==> config.mk <==
export PLATFORM = asap7
export DESIGN_NAME = wr_chan_sched
export DESIGN_NICKNAME = d
export VERILOG_FILES = /design/src/rtl/wr_chan_sched.sv
export SDC_FILE = /design/constraint.sdc
export NUM_CORES = 1
export LEC_CHECK = 0
export BUFFER_PORTS_ARGS = -buffer_cell BUFx2_ASAP7_75t_R
export CORE_AREA = 1.5 1.5 20.4 20.6
export CORNER = WC
export CTS_CLUSTER_DIAMETER = 40
export DETAILED_ROUTE_END_ITERATION = 6
export DIE_AREA = 0 0 21.9 22.1
export PLACE_DENSITY = 0.79
export REMOVE_ABC_BUFFERS = 1
export SLEW_MARGIN = 20
export SYNTH_ARGS = -nofsm -noshare
export SYNTH_HDL_FRONTEND = slang
export SYNTH_SLANG_ARGS = --single-unit
==> constraint.sdc <==
# times in ps, capacitances in fF
create_clock -name clk -period 665 [get_ports clk]
set_input_delay 0 -clock clk [delete_from_list [all_inputs] [get_ports clk]]
set_output_delay 0 -clock clk [all_outputs]
set_load 2 [all_outputs]
==> src/rtl/wr_chan_sched.sv <==
// wr_chan_sched: AXI write-channel scheduler for two burst requesters.
// Arbitrates round-robin between two 4-beat x 32-bit (128-bit) write bursts.
// It issues AW, starts the write-data manager, then waits for the B response
// and reports completion to the granted requester. Only one transaction is
// in flight at a time.
//
// Ports:
//   clk, rst_n            clock, async active-low reset
//   rqN_req/addr/wdata    requester N burst request (held until rqN_ack)
//   rqN_ack               1-cycle pulse when the request is latched
//   rqN_done/err          1-cycle completion pulse; err qualifies done
//   awvalid/awready/awid/awaddr/awlen   AXI AW channel (awlen fixed at 3)
//   next_rq/next_id/next_addr/in_wdata  write-data manager launch interface
//   finish_wd             data manager: last beat accepted
//   bvalid/bready/bid/bresp             AXI B channel
module wr_chan_sched #(
  parameter logic [3:0]  ID_BASE   = 4'd0,
  parameter logic [15:0] B_TIMEOUT = 16'd1023
) (
  input  logic         clk,
  input  logic         rst_n,
  input  logic         rq0_req,
  input  logic [31:0]  rq0_addr,
  input  logic [127:0] rq0_wdata,
  output logic         rq0_ack,
  output logic         rq0_done,
  output logic         rq0_err,
  input  logic         rq1_req,
  input  logic [31:0]  rq1_addr,
  input  logic [127:0] rq1_wdata,
  output logic         rq1_ack,
  output logic         rq1_done,
  output logic         rq1_err,
  output logic         awvalid,
  input  logic         awready,
  output logic [3:0]   awid,
  output logic [31:0]  awaddr,
  output logic [7:0]   awlen,
  output logic         next_rq,
  output logic [3:0]   next_id,
  output logic [31:0]  next_addr,
  output logic [127:0] in_wdata,
  input  logic         finish_wd,
  input  logic         bvalid,
  output logic         bready,
  input  logic [3:0]   bid,
  input  logic [1:0]   bresp
);

  typedef enum logic [1:0] {S_IDLE, S_AW, S_WD, S_BR} state_t;

  typedef struct packed {
    logic         sel;
    logic [3:0]   id;
    logic [31:0]  addr;
    logic [127:0] wdata;
  } wr_req_t;

  state_t                 state, state_nxt;
  wr_req_t                cur;
  logic                   last_gnt, wd_first;
  logic [15:0]            b_cnt;
  logic [1:0]             req, ack, done;
  logic [1:0][31:0]       req_addr;
  logic [1:0][127:0]      req_wdata;
  logic                   gnt_sel, grant, b_tmo, b_end, b_err;

  assign req       = {rq1_req, rq0_req};
  assign req_addr  = {rq1_addr, rq0_addr};
  assign req_wdata = {rq1_wdata, rq0_wdata};
  assign awlen     = 8'd3;

  always_comb begin
    state_nxt = state;
    // on a tie the requester not granted last wins
    gnt_sel   = (&req) ? ~last_gnt : req[1];
    grant     = 1'b0;
    ack       = '0;
    done      = '0;
    b_tmo     = 1'b0;
    b_end     = 1'b0;
    b_err     = 1'b0;
    awvalid   = 1'b0;
    awid      = '0;
    awaddr    = '0;
    next_rq   = 1'b0;
    next_id   = '0;
    next_addr = '0;
    in_wdata  = '0;
    bready    = 1'b0;
    case (state)
      S_IDLE: begin
        // ack is combinational; qualifying with rst_n keeps it low during reset
        if (rst_n && (|req)) begin
          grant        = 1'b1;
          ack[gnt_sel] = 1'b1;
          state_nxt    = S_AW;
        end
      end
      S_AW: begin
        awvalid = 1'b1;
        awid    = cur.id;
        awaddr  = cur.addr;
        if (awready) state_nxt = S_WD;
      end
      S_WD: begin
        next_rq   = wd_first;
        next_id   = cur.id;
        next_addr = cur.addr;
        in_wdata  = cur.wdata;
        if (finish_wd) state_nxt = S_BR;
      end
      S_BR: begin
        bready    = 1'b1;
        next_id   = cur.id;
        next_addr = cur.addr;
        in_wdata  = cur.wdata;
        b_tmo     = !bvalid && (b_cnt == B_TIMEOUT);
        b_end     = bvalid || b_tmo;
        // a response for some other ID is treated as an error completion
        b_err     = b_tmo || bresp[1] || (bid != cur.id);
        if (b_end) begin
          done[cur.sel] = 1'b1;
          state_nxt     = S_IDLE;
        end
      end
      default: state_nxt = S_IDLE;
    endcase
  end

  assign rq0_ack  = ack[0];
  assign rq1_ack  = ack[1];
  assign rq0_done = done[0];
  assign rq1_done = done[1];
  assign rq0_err  = done[0] & b_err;
  assign rq1_err  = done[1] & b_err;

  always_ff @(posedge clk or negedge rst_n) begin
    if (!rst_n) begin
      state    <= S_IDLE;
      cur      <= '0;
      last_gnt <= 1'b1;
      wd_first <= 1'b0;
      b_cnt    <= '0;
    end else begin
      state    <= state_nxt;
      // marks the first S_WD cycle so next_rq is a single pulse
      wd_first <= (state == S_AW) && awready;
      // held at zero outside S_BR so it starts from 0 on entry
      b_cnt    <= (state == S_BR) ? b_cnt + 16'd1 : '0;
      if (grant) begin
        last_gnt  <= gnt_sel;
        cur.sel   <= gnt_sel;
        cur.id    <= ID_BASE + {3'b000, gnt_sel};
        cur.addr  <= req_addr[gnt_sel];
        cur.wdata <= req_wdata[gnt_sel];
      end
    end
  end

endmodule

==> results list, run 1 <==
* Worst slew margin: 0.0881
- Estimated wirelength of the detail-placed design: 3770 um
* Endpoints failing hold: 0
- After floorplanning, the core was divided into 70 placement rows.
* Average via count per standard cell: between 6 and 7
* Final worst-path setup slack: 67.3 ps
* Post-Place Setup Slack: 169 ps
- The commonest cells after synthesis are NOR2x1, DFFASRHQNx1, NAND2x1.
* Clock slew at the register clock pins of the worst setup and hold paths: between 20 and 30 ps
- Total Die Area: 484 um^2
* Worst endpoint required time: 665 ps
- At the end of the flow the core is filled with cells to 0.746.
- Entering global routing, the biggest net connects between 100 and 150 pins.
- In this run the count of I/O pins placed on the die edge is 550.
* Number of nets with antenna violations after detailed routing: 0
* Root buffer selected by CTS: BUFx4
* Result of the run: complete, no violations
- Number of distinct library cells after synthesis: 29
* Post-synthesis xor/xnor area fraction: 0.00191
* Cell family contributing the most delay on the critical path: simple AND/OR/NAND/NOR gates
- Worst hold path stage count: 5
- TritonCTS clock tree: built
* Setup TNS: 0 ps
- Of the cells placed in the final design, the portion with a size suffix greater than 1 is 0.623.
- Mean instance size in the synthesized netlist: 0.134 um^2
* GRT Util Overall: 0.131
- Total DRC errors in the routed layout: 0
- Synthesis-to-layout area growth: 58.3%
- CP cell instances: OR4x1, OR4x2, OAI21x1, AND4x2, BUFx2
- The share of total power dissipated in combinational logic is 0.599.
- Remaining Overflow, GRT: 0
- Instance count after placement with tap cells included: 1989
- Maximum vdd drop: 2810 uV
- Final Slew Violations: 0
- The first routing iteration left 474 violations.
* Fraction of the mapped netlist area in simple logic gates: 0.215
- Counting cells, the worst reg-to-reg path comes to 5.
- Counting the buffers created by CTS gives 17.
- Of the total synthesized cell area, the portion taken by full adders, half adders and majority gates is 0.
- By area the synthesized netlist is led by DFFASRHQNx1, OA211x2, NOR2x1.
- By startpoint and endpoint, the worst setup path is classified as reg2out.
- The share of total power dissipated in the clock network is 0.117.
- The smallest clock period supported by the final layout is computed as 598 ps.
- The die is 22.1 um tall.
- For this run, the number of Yosys warnings is 1.
- Summed over all layers, the routed wires come to ~6200 um.
- Crit-path max FO: 9
- For this design the total switching power over the nets is 0.742 mW.
- Vias in the first global route: 15800
- Classification of the worst-slack hold path: in2reg
- 0 antenna diodes ended up in the layout.
- Flop pwr share: 0.284
* Final setup viols: 0
* Commonest register cell after synthesis: DFFASRHQNx1
* Non-filler instance count after layout: around 2700
- The clock drives approximately 180 sinks.
* Starting density of the core: 0.471
- Routed via count: 18500
* Compound-Gate Fraction of Synth Area: 0.306
* Nets: about 2800
- Dominant combinational cell family by area after synthesis: compound AO/OA/AOI/OAI gates
- For this design the static power due to leakage is about 2900 nW.
- Internal power consumption: 1.12 mW
* Insertion delay to the later sink of the worst-skew pair: roughly 130 ps
- At the end of routability-driven placement, the weighted congestion stood at 0.592.
* Maximum level of the CTS H-tree: 4
* Core footprint: between 300 and 400 um^2
* Fraction of post-synthesis cell area in the top cell type by area: 0.409
* RSZ-0062 raised after global routing: false
* Net switching fraction of the power: 0.398
- Counting flops with an async set or reset pin after synthesis yields a share of 1.00.
- Routed length per instance: 2.34 um
- The largest single stage delay on the critical path is 118 ps.
- Max-cap violations in this run came to 0.
- The completed layout was analyzed and its total power is about 1.9 mW.
* Largest buffer count on any clock path: 2
- Sequential-to-total area share from yosys stat: 0.409
- Data arrives at the worst endpoint at 598 ps.
- Synthesis produced 1249 cells.
* Crit path capture type: output port
- Most used standard cell by instance count after synthesis: NOR2x1
* Die boundary width: 21.9 um
- Of the available clock period, the critical path in the final layout requires 0.899.
- Post-synthesis cell area: 168 um^2
- Together, buffers and inverters on the worst path number 1.
- Of all cell types, the one taking the most synthesized area is DFFASRHQNx1.
* Total number of cells along the worst setup path: 5
* Post-route clock skew: 9.16 ps
- The pre-antenna-repair detailed-routing pass consisted of 6 iterations.
* Count of buffers inserted at the top-level ports: between 500 and 600
* Max frequency: 1670 MHz
* Startpoint Class: flop
* Global-route wire length before repair: around 8300 um
- The slowest stage of the critical path is the DFFASRHQNx1 cell.
* Tightest Pin Transition: 292 ps
- Count of state elements after synthesis: 181
- Power spread over the standard cell area amounts to 7010 nW/um^2.
==> worst register-to-register path: cells and delay by family, from the launching register on <==
family,cells,stage delay (ps)
flops,1,117
compound gates,2,231
buf+inv,2,122
simple gates,1,42
==> stage by stage <==
step	instance area, um^2	hold slack [ps]
after floorplan	165	-42.8
after global placement	211	20.0
after detailed placement	211	18.9
after CTS	246	-66.6
after global routing	266	-1.22
final	266	6.31
==> cell families after synthesis <==
| kind of cell | after synthesis |
|---|---|
| and+or+nand+nor | 407 |
| buffers and inverters | 157 |
| DFF | 181 |
| xor gates and xnor gates | 2 |
| AOI/OAI and AO/OA | 500 |
| other | 2 |
==> path summary, 6_finish.rpt <==
check,start,end,slack (ps)
setup / recovery,b_cnt[0],rq0_err,67
hold / removal,rq1_wdata[110],cur[110],6
setup reg to reg,state[0],cur[151],121
hold reg to reg,b_cnt[13],b_cnt[13],102
max in group asynchronous,rst_n,cur[148],496
min in group asynchronous,rst_n,cur[129],24
==> flip-flops by register name, indices dropped and copies added (netlist names) <==
| signal | flops |
|---|---|
| last_gnt | 1 |
| cur | 161 |
| b_cnt | 16 |
| wd_first | 1 |
| state | 2 |
==> area by class of cell <==
type / instances / area, um^2
Clock inverter: 9 / 1.40
Clock buffer: 23 / 4.48
Tap cell: 140 / 4.08
Sequential cell: 181 / 68.6
Tie cell: 195 / 8.53
Multi-Input combinational cell: 909 / 87.7
Timing Repair Buffer: 1199 / 90.6
Fill cell: 1436 / 90.4
Inverter: 9 / 0.437
==> cell usage in the layout (no fill, tap or decap), types with 2 or more instances in the layout <==
master	count
BUFx6f	10
NOR2x1	194
XOR2x2	2
OR4x2	2
BUFx2	1167
INVx5	4
OR2x2	3
BUFx3	5
BUFx8	5
OA211x2	165
AND3x1	13
INVx1	8
OA21x2	160
BUFx16f	5
OR4x1	4
DFFASRHQNx1	181
OAI21x1	10
TIEHIx1	183
NOR3x1	2
BUFx5	7
NAND2x1	169
TIELOx1	12
AND4x2	2
BUFx10	19
INVx6	3
AND2x2	5
OR3x1	9
CKINVDCx5p33	2
BUFx4	2
AO21x1	162
==> per-layer routing <==
layer / GRT usage / vias up / wire length, um
M5: 0.0452 / 0 / 407
M2: 0.269 / 9581 / 1800
M1: - / 6643 / -
M6: 0 / 0 / 0
M7: 0 / - / 0
M3: 0.264 / 1869 / 3050
M4: 0.0676 / 378 / 974
==> timing repair <==
item                                    in CTS  in global routing
setup buffers                                0                  0
hold buffers                               407                226
endpoints found under the setup margin       0                  0
hold endpoints to repair                   250                 74
==> power groups by stage <==
stage                     clock, mW  combinational [mW]  sequential, mW
final                         0.217                1.12           0.530
after global routing          0.226                1.16           0.534
after CTS                     0.219                1.02           0.525
after detailed placement          0               0.900           0.528
after global placement            0               0.893           0.527
after floorplan                   0               0.619           0.564
No activity file was read; power rests on OpenSTA's default activity.
==> run 2: changes to the inputs <==
CTS_BUF_LIST = BUFx2_ASAP7_75t_R   (was not set)
==> results list, run 2 (synthesis results as in run 1) <==
- Result of the run: complete, no violations (unchanged).
* Post-route clock skew: 15.9 ps (was 9.16 ps)
- The required time at the worst-slack endpoint came to 665 ps (about the same).
- The slowest cell on the critical path is DFFASRHQNx1 (unchanged).
* Clock network fraction of total power: 0.070 (was 0.117)
- Vias in the first global route: 15700 (was 15800)
* Commonest cells after routing, fill and taps aside: BUFx2, NOR2x1, TIEHIx1 (unchanged)
* Net switching fraction of the power: 0.420 (was 0.398)
- Classification of the worst-slack hold path: in2reg (unchanged)
- Critical path class: reg2out (unchanged)
- The length of the first detailed-routing pass in iterations was 5 (was 6).
- The CTS H-tree depth came to 4 (unchanged).
* Crit path capture type: output port (unchanged)
* Largest buffer count on any clock path: 2 (unchanged)
* Most frequent standard cell in the layout excluding fill and tap cells: BUFx2 (unchanged)
- The setup slack of the most critical reg-to-reg path came to 114 ps (was 121 ps).
- The count of inserted antenna diode cells came to 0 (unchanged).
- The power density of the placed cells came to 6620 nW/um^2 (was 7010 nW/um^2).
- Final Slew Violations: 0 (unchanged)
- Count of buffering cells on the critical path with inverters included: 2 (was 1)
- Largest registers: cur (161), b_cnt (16), state (2) (unchanged).
- The cell type group with the largest total delay on the critical path was flip-flops (was simple AND/OR/NAND/NOR gates).
- The timing-limited maximum frequency is 1590 MHz (was 1670 MHz).
* Share of layout cells above drive strength 1: 0.649 (was 0.623)
* Maximum number of pins on one net before global-route repair: 106 (unchanged)
- CP cell instances: NAND2x1, BUFx5, NOR2x1, BUFx2 (was OR4x1, OR4x2, OAI21x1, AND4x2, BUFx2).
- The capturing point of the worst reg2reg path was cur[101] (was cur[151]).
- The largest driver fanout on the critical path is 27 (was 9).
* Total number of cells along the worst setup path: 4 (was 5)
- The hold violation total from the final report came to 0 (unchanged).
- Clock slew at the register clock pins of the worst setup and hold paths: 80 ps (was 30 ps)
- GRT Util Overall: 0.133 (was 0.131)
- The total power after layout was 1.84 mW (was 1.86 mW).
- The number of non-filler instances in the completed layout was 2853 (was 2665).
* Longest individual stage delay on the worst path: 170 ps (was 118 ps)
- The internal power of the cells is 1.06 mW (was 1.12 mW).
* Global-route wire length before repair: 8340 um (was 8280 um)
- The post-DP HPWL came to 3770 um (unchanged).
- Number of nets with antenna violations after detailed routing: 0 (unchanged)
* Max reg flops: 161 (unchanged)
* First DRT Iteration DRCs: 491 (was 474)
* Flop pwr share: 0.289 (was 0.284)
- The total grt overflow came to 0 (unchanged).
* I/O pin cnt: 550 (unchanged)
- Final weighted congestion of routability-driven global placement: 0.592 (unchanged)
- The total die area came to 484 um^2 (unchanged).
- Core footprint: 356 um^2 (unchanged)
* Critical path arrival: 628 ps (was 598 ps)
- The critical register-to-register path startpoint is state[0] (unchanged).
- Nets: 3033 (was 2845)
* Number of placement rows: 70 (unchanged)
- Routed via count: 20000 (was 18500)
* Termination of the worst setup path: awaddr[20] (was rq0_err)
- The number of buffers inserted by hold repair at cts is 407 (unchanged).
* Post-CTS Setup Inserts: 0 (unchanged)
- Insertion delay to the later sink of the worst-skew pair: 138 ps (was 126 ps)
* Final setup viols: 0 (unchanged)
- Clock buffers created by TritonCTS: 17 (unchanged)
- The detailed-route vias per instance came to 7.02 (was 6.93).
- Routed length per instance: 2.44 um (was 2.34 um)
- The number of maximum-capacitance constraint violations is 0 (unchanged).
- The number of cells after detailed placement came to 1989 (unchanged).
- The worst-margin pin slew came to 258 ps (was 292 ps).
- R2R depth: 6 (was 5)
- The final clock period utilization by the worst path was 0.945 (was 0.899).
- TritonCTS clock tree: built (unchanged)
- Die boundary width: 21.9 um (unchanged)
* NetSw: 0.772 mW (was 0.742 mW)
* Maximum vdd drop: 2890 uV (was 2810 uV)
* Root buffer selected by CTS: BUFx2 (was BUFx4)
- The element type at the critical path start is a flop (unchanged).
- The layout overhead on the synthesized area came to 65.5% (was 58.3%).
* Count of buffers inserted at the top-level ports: 534 (unchanged)
* Static Leakage: 2990 nW (was 2850 nW)
- RSZ-0062 raised after global routing: false (unchanged).
- The portion of total power attributed to combinational logic came to 0.641 (was 0.599).
- Largest reg by FF count: cur (unchanged)
* First element of the critical path: state[1] (was b_cnt[0])
* Starting density of the core: 0.471 (unchanged)
* Worst slew margin: 0.192 (was 0.0881)
- The detailed-route DRC error count is 0 (unchanged).
* Sink Count: 181 (unchanged)
* Count of filler cells inserted in the layout: 1251 (was 1436)
- Routed Wire Length: 6950 um (was 6230 um)
- The shortest period the worst path allows came to 628 ps (was 598 ps).
- Height of the chip: 22.1 um (unchanged)
run 2: cell count changes in the layout (fill, tap and decap cells not counted):
cell / delta
BUFx10: -18
BUFx12f: +3
BUFx16f: -1
BUFx2: +200
BUFx24: +2
BUFx3: -1
BUFx4: -1
BUFx4f: +1
BUFx6f: +1
BUFx8: -4
INVx2: +6
run 2: cell type report:
class | count | area (um^2) | share of cell area
sequential | 181 | 68.6 | 0.247
clock inverter | 15 | 1.75 | 0.00630
multi-input combinational | 909 | 87.7 | 0.316
tap | 140 | 4.08 | 0.0147
inverter | 9 | 0.437 | 0.00157
timing repair buffer | 1387 | 105 | 0.380
clock buffer | 17 | 1.24 | 0.00446
tie | 195 | 8.53 | 0.0307
run 2: how the worst min path moves through the flow:
stage | from | end | slack, ps | depth (start not counted)
after floorplan | rst_n | last_gnt | -43 | 0
after global placement | rst_n | cur[99] | 20 | 1
after detailed placement | rst_n | cur[99] | 19 | 1
after CTS | rq0_wdata[72] | cur[72] | -94 | 3
after global routing | rq1_wdata[48] | cur[48] | -0.1 | 6
final | rq1_wdata[48] | cur[48] | 11 | 6
run 2: per-layer routing:
| metal | vias to the layer above | track usage | routed length [um] |
|---|---|---|---|
| M1 | 7019 | - | - |
| M2 | 10200 | 0.271 | 1920 |
| M3 | 2355 | 0.267 | 3480 |
| M4 | 428 | 0.0682 | 1120 |
| M5 | 0 | 0.0455 | 438 |
| M6 | 0 | 0 | 0 |
| M7 | - | 0 | 0 |
run 2: power by group through the flow:
stage	Combinational, mW	Clock [mW]	Sequential, mW
floorplan	0.619	0	0.564
global placement	0.893	0	0.527
detailed placement	0.900	0	0.528
CTS	1.02	0.129	0.522
global route	1.21	0.136	0.535
finish	1.18	0.129	0.531
run 2: worst reg2reg max path, stage by stage, from the launching register on:
cell and delay (ps):
DFFASRHQNx1 130, OA211x2 82, NAND2x1 43, BUFx5 74, BUFx6f 86, OA21x2 88
BUFx2 28
run 2: per-stage QoR:
stage | util | setup TNS, ps | hold slack, ps | worst slack, ps | cell area (um^2)
after floorplan | - | -680151 | -42.8 | -2953 | 165
after global placement | 0.592 | 0 | 20.0 | 173 | 211
after detailed placement | 0.592 | 0 | 18.9 | 169 | 211
after CTS | 0.684 | 0 | -93.7 | 20.3 | 244
after global routing | 0.780 | 0 | -0.113 | 13.7 | 278
final | 0.780 | 0 | 11.0 | 36.9 | 278
==> run 3: changes to the inputs <==
CELL_PAD_IN_SITES_DETAIL_PLACEMENT = 0   (was not set)
CELL_PAD_IN_SITES_GLOBAL_PLACEMENT = 1   (was not set)
CORE_AREA = 1.5 1.5 21.6 21.8   (was 1.5 1.5 20.4 20.6)
DIE_AREA = 0 0 23.1 23.3   (was 0 0 21.9 22.1)
PLACE_DENSITY = not set   (was 0.79)
PLACE_DENSITY_LB_ADDON = 0.1   (was not set)
==> results list, run 3 (synthesis results as in run 1) <==
* Result of the run: complete, no violations (unchanged)
- Gate power share: 0.642 (was 0.641)
* Root buffer selected by CTS: BUFx2 (unchanged)
* Critical path arrival: 624 ps (was 628 ps)
- First DRT Iteration DRCs: 416 (was 491)
* Count of filler cells inserted in the layout: 2210 (was 1251)
- Endpoints failing hold: 0 (unchanged)
- Number of placement rows: 74 (was 70)
- DRT M2 WL: 1970 um (was 1920 um)
- Routed Wire Length: 6000 um (was 6950 um)
- Net switching fraction of the power: 0.405 (was 0.420)
- The horizontal extent of the die came to 23.1 um (was 21.9 um).
- The element type at the critical path start is a flop (unchanged).
- The routed wire length on M4 was 721 um (was 1120 um).
- Share of layout cells above drive strength 1: 0.659 (was 0.649)
* Maximum level of the CTS H-tree: 4 (unchanged)
- The final clock period utilization by the worst path was 0.939 (was 0.945).
- The TritonCTS clock tree is built (unchanged).
- Largest buffer count on any clock path: 2 (unchanged)
- The via count of the first global-routing pass was 15300 (was 15700).
- Minimum hold slack: 7.01 ps (was 11.0 ps)
- The mean routed wirelength per cell came to 2.04 um (was 2.44 um).
- Largest registers: cur (161), b_cnt (16), state (2) (unchanged).
- The number of ports placed on the die boundary came to 550 (unchanged).
* Estimated wirelength of the detail-placed design: 4000 um (was 3770 um)
* RSZ-0062 raised after global routing: false (unchanged)
- Count of antenna diodes in the layout: 0 (unchanged)
- The worst clock skew on the final layout was 14.8 ps (was 15.9 ps).
- The clock share of power was 0.070 (about the same).
* Static Leakage: 3040 nW (was 2990 nW)
* Worst endpoint required time: 665 ps (about the same)
- Power Total: 1.81 mW (was 1.84 mW)
- Global-route wire length before repair: 8180 um (was 8340 um)
* GRT Util Overall: 0.120 (was 0.133)
- The number of sinks driven by the clock tree came to 181 (unchanged).
- Final setup viols: 0 (unchanged)
- The detailed-route DRC error count is 0 (unchanged).
- The worst setup path category is reg2out (unchanged).
- Longest individual stage delay on the worst path: 131 ps (was 170 ps)
- Non-filler instance count after layout: 2941 (was 2853)
* Synthesis-to-layout area growth: 68.4% (was 65.5%)
- The sum of negative setup slack came to 0 ps (unchanged).
- Internal power consumption: 1.08 mW (was 1.06 mW)
* Number of nets with antenna violations after detailed routing: 0 (unchanged)
* Average via count per standard cell: 6.40 (was 7.02)
- Starting density of the core: 0.418 (was 0.471)
- Count of buffers inserted at the top-level ports: 534 (unchanged)
* Insertion delay to the later sink of the worst-skew pair: 142 ps (was 138 ps)
- Commonest cells after routing, fill and taps aside: BUFx2, NOR2x1, TIEHIx1 (unchanged).
- Flop pwr share: 0.288 (was 0.289)
- The number of flip-flops in the largest register is 161 (unchanged).
- Final critical path time including I/O delays and setup: 624 ps (was 628 ps)
* Routed via count: 18800 (was 20000)
* Final Slew Violations: 0 (unchanged)
* CP cell instances: OR4x1, OR4x2, OAI21x1, AND4x2, BUFx2 (was NAND2x1, BUFx5, NOR2x1, BUFx2)
- First-pass iteration count of the detailed router: 4 (was 5)
* Tightest Pin Transition: 277 ps (was 258 ps)
* Crit path capture type: output port (unchanged)
- The final weighted congestion of routability-driven global placement is 0.573 (was 0.592).
* Classification of the worst-slack hold path: in2reg (unchanged)
- The number of cells after detailed placement came to 1999 (was 1989).
- Reg2Reg Launch Point: state[0] (unchanged)
- The clock edge transition at the registers on the reported setup and hold paths came to 75 ps (was 80 ps).
* Max frequency: 1600 MHz (was 1590 MHz)
- M3 WL: 2910 um (was 3480 um)
- Maximum vdd drop: 3250 uV (was 2890 uV)
- Endpoint of the worst-slack reg-to-reg timing path: cur[101] (unchanged)
- Util after Layout: 0.704 (was 0.780)
- Clock buffers created by TritonCTS: 17 (unchanged)
- Total power density per cell area: 6410 nW/um^2 (was 6620 nW/um^2)
- Hold wc startpoint: rq1_wdata[88] (was rq1_wdata[48])
- The worst slew margin relative to its limit came to 0.135 (was 0.192).
* Cell at the slowest stage of the critical path: DFFASRHQNx1 (unchanged)
- Nets: 3113 (was 3033)
- Total Die Area: 538 um^2 (was 484 um^2)
* Worst hold path stage count: 6 (unchanged)
- Maximum number of pins on one net before global-route repair: 94 (was 106)
* NetSw: 0.733 mW (was 0.772 mW)
* Multi-input combinational cell area: 87.7 um^2 (unchanged)
- The most common cell after layout, fill and taps aside is BUFx2 (unchanged).
- The number of maximum-capacitance constraint violations is 0 (unchanged).
- Crit-path max FO: 9 (was 27)
- Sequential standard cell area: 68.6 um^2 (unchanged)
- Post-CTS Setup Inserts: 0 (unchanged)
- Endpoint, Worst Hold: cur[88] (was cur[48])
- Core footprint: 401 um^2 (was 356 um^2)
- Remaining Overflow, GRT: 0 (unchanged)
- Largest reg by FF count: cur (unchanged)
* R2R depth: 6 (unchanged)
- The setup slack of the most critical reg-to-reg path came to 63 ps (was 114 ps).
- The die height came to 23.3 um (was 22.1 um).
-- run 3: cell count changes in the layout (fill, tap and decap cells not counted), sizes merged --
cell  change
BUF      +80
-- run 3: area by class of cell --
cell class | instances | share of cell area
tie | 195 | 0.0302
sequential | 181 | 0.243
clock inverter | 15 | 0.00608
tap | 148 | 0.0153
inverter | 9 | 0.00155
clock buffer | 17 | 0.00438
multi-input combinational | 909 | 0.310
timing repair buffer | 1467 | 0.390
-- run 3: worst max-delay path: cells and delay by family (launching register included) --
kind | cells | cell delay (ps)
buffers and inverters | 1 | 34
DFF | 1 | 131
and+or+nand+nor | 3 | 270
AOI/OAI and AO/OA | 1 | 47
-- run 3: power groups by stage --
| stage | Combinational, mW | Sequential, mW | Clock, mW |
|---|---|---|---|
| 2_1_floorplan | 0.619 | 0.564 | 0 |
| 3_3_place_gp | 0.905 | 0.527 | 0 |
| 3_5_place_dp | 0.909 | 0.526 | 0 |
| 4_1_cts | 1.03 | 0.520 | 0.130 |
| 5_1_grt | 1.22 | 0.529 | 0.138 |
| 6_report | 1.16 | 0.522 | 0.127 |
-- run 3: through the flow --
step | setup WS (ps) | instance area (um^2)
3_5_place_dp | 156 | 211
6_report | 40.8 | 283
3_3_place_gp | 159 | 211
5_1_grt | 5.21 | 283
4_1_cts | 0.495 | 244
2_1_floorplan | -2953 | 165
-- run 3: worst max path at each step --
| stage | start | end |
|---|---|---|
| CTS | state[1] | next_rq |
| global route | b_cnt[0] | rq0_err |
| finish | b_cnt[0] | rq1_err |
| detailed placement | state[0] | rq1_ack |
| floorplan | state[1] | cur[0] |
| global placement | state[0] | rq1_ack |
-- run 3: metal layers --
metal | part of all wire | track usage | vias to the layer above
M5 | 0.066 | 0.0514 | 0
M2 | 0.33 | 0.248 | 9897
M6 | 0 | 0 | 0
M7 | 0 | 0 | -
M1 | - | - | 7179
M3 | 0.49 | 0.232 | 1409
M4 | 0.12 | 0.0577 | 346
-- run 3: repair_timing --
item,in CTS,in global routing
hold endpoints to repair,346,178
resized for setup,0,2
setup endpoints to repair,4,1
hold buffers,410,491
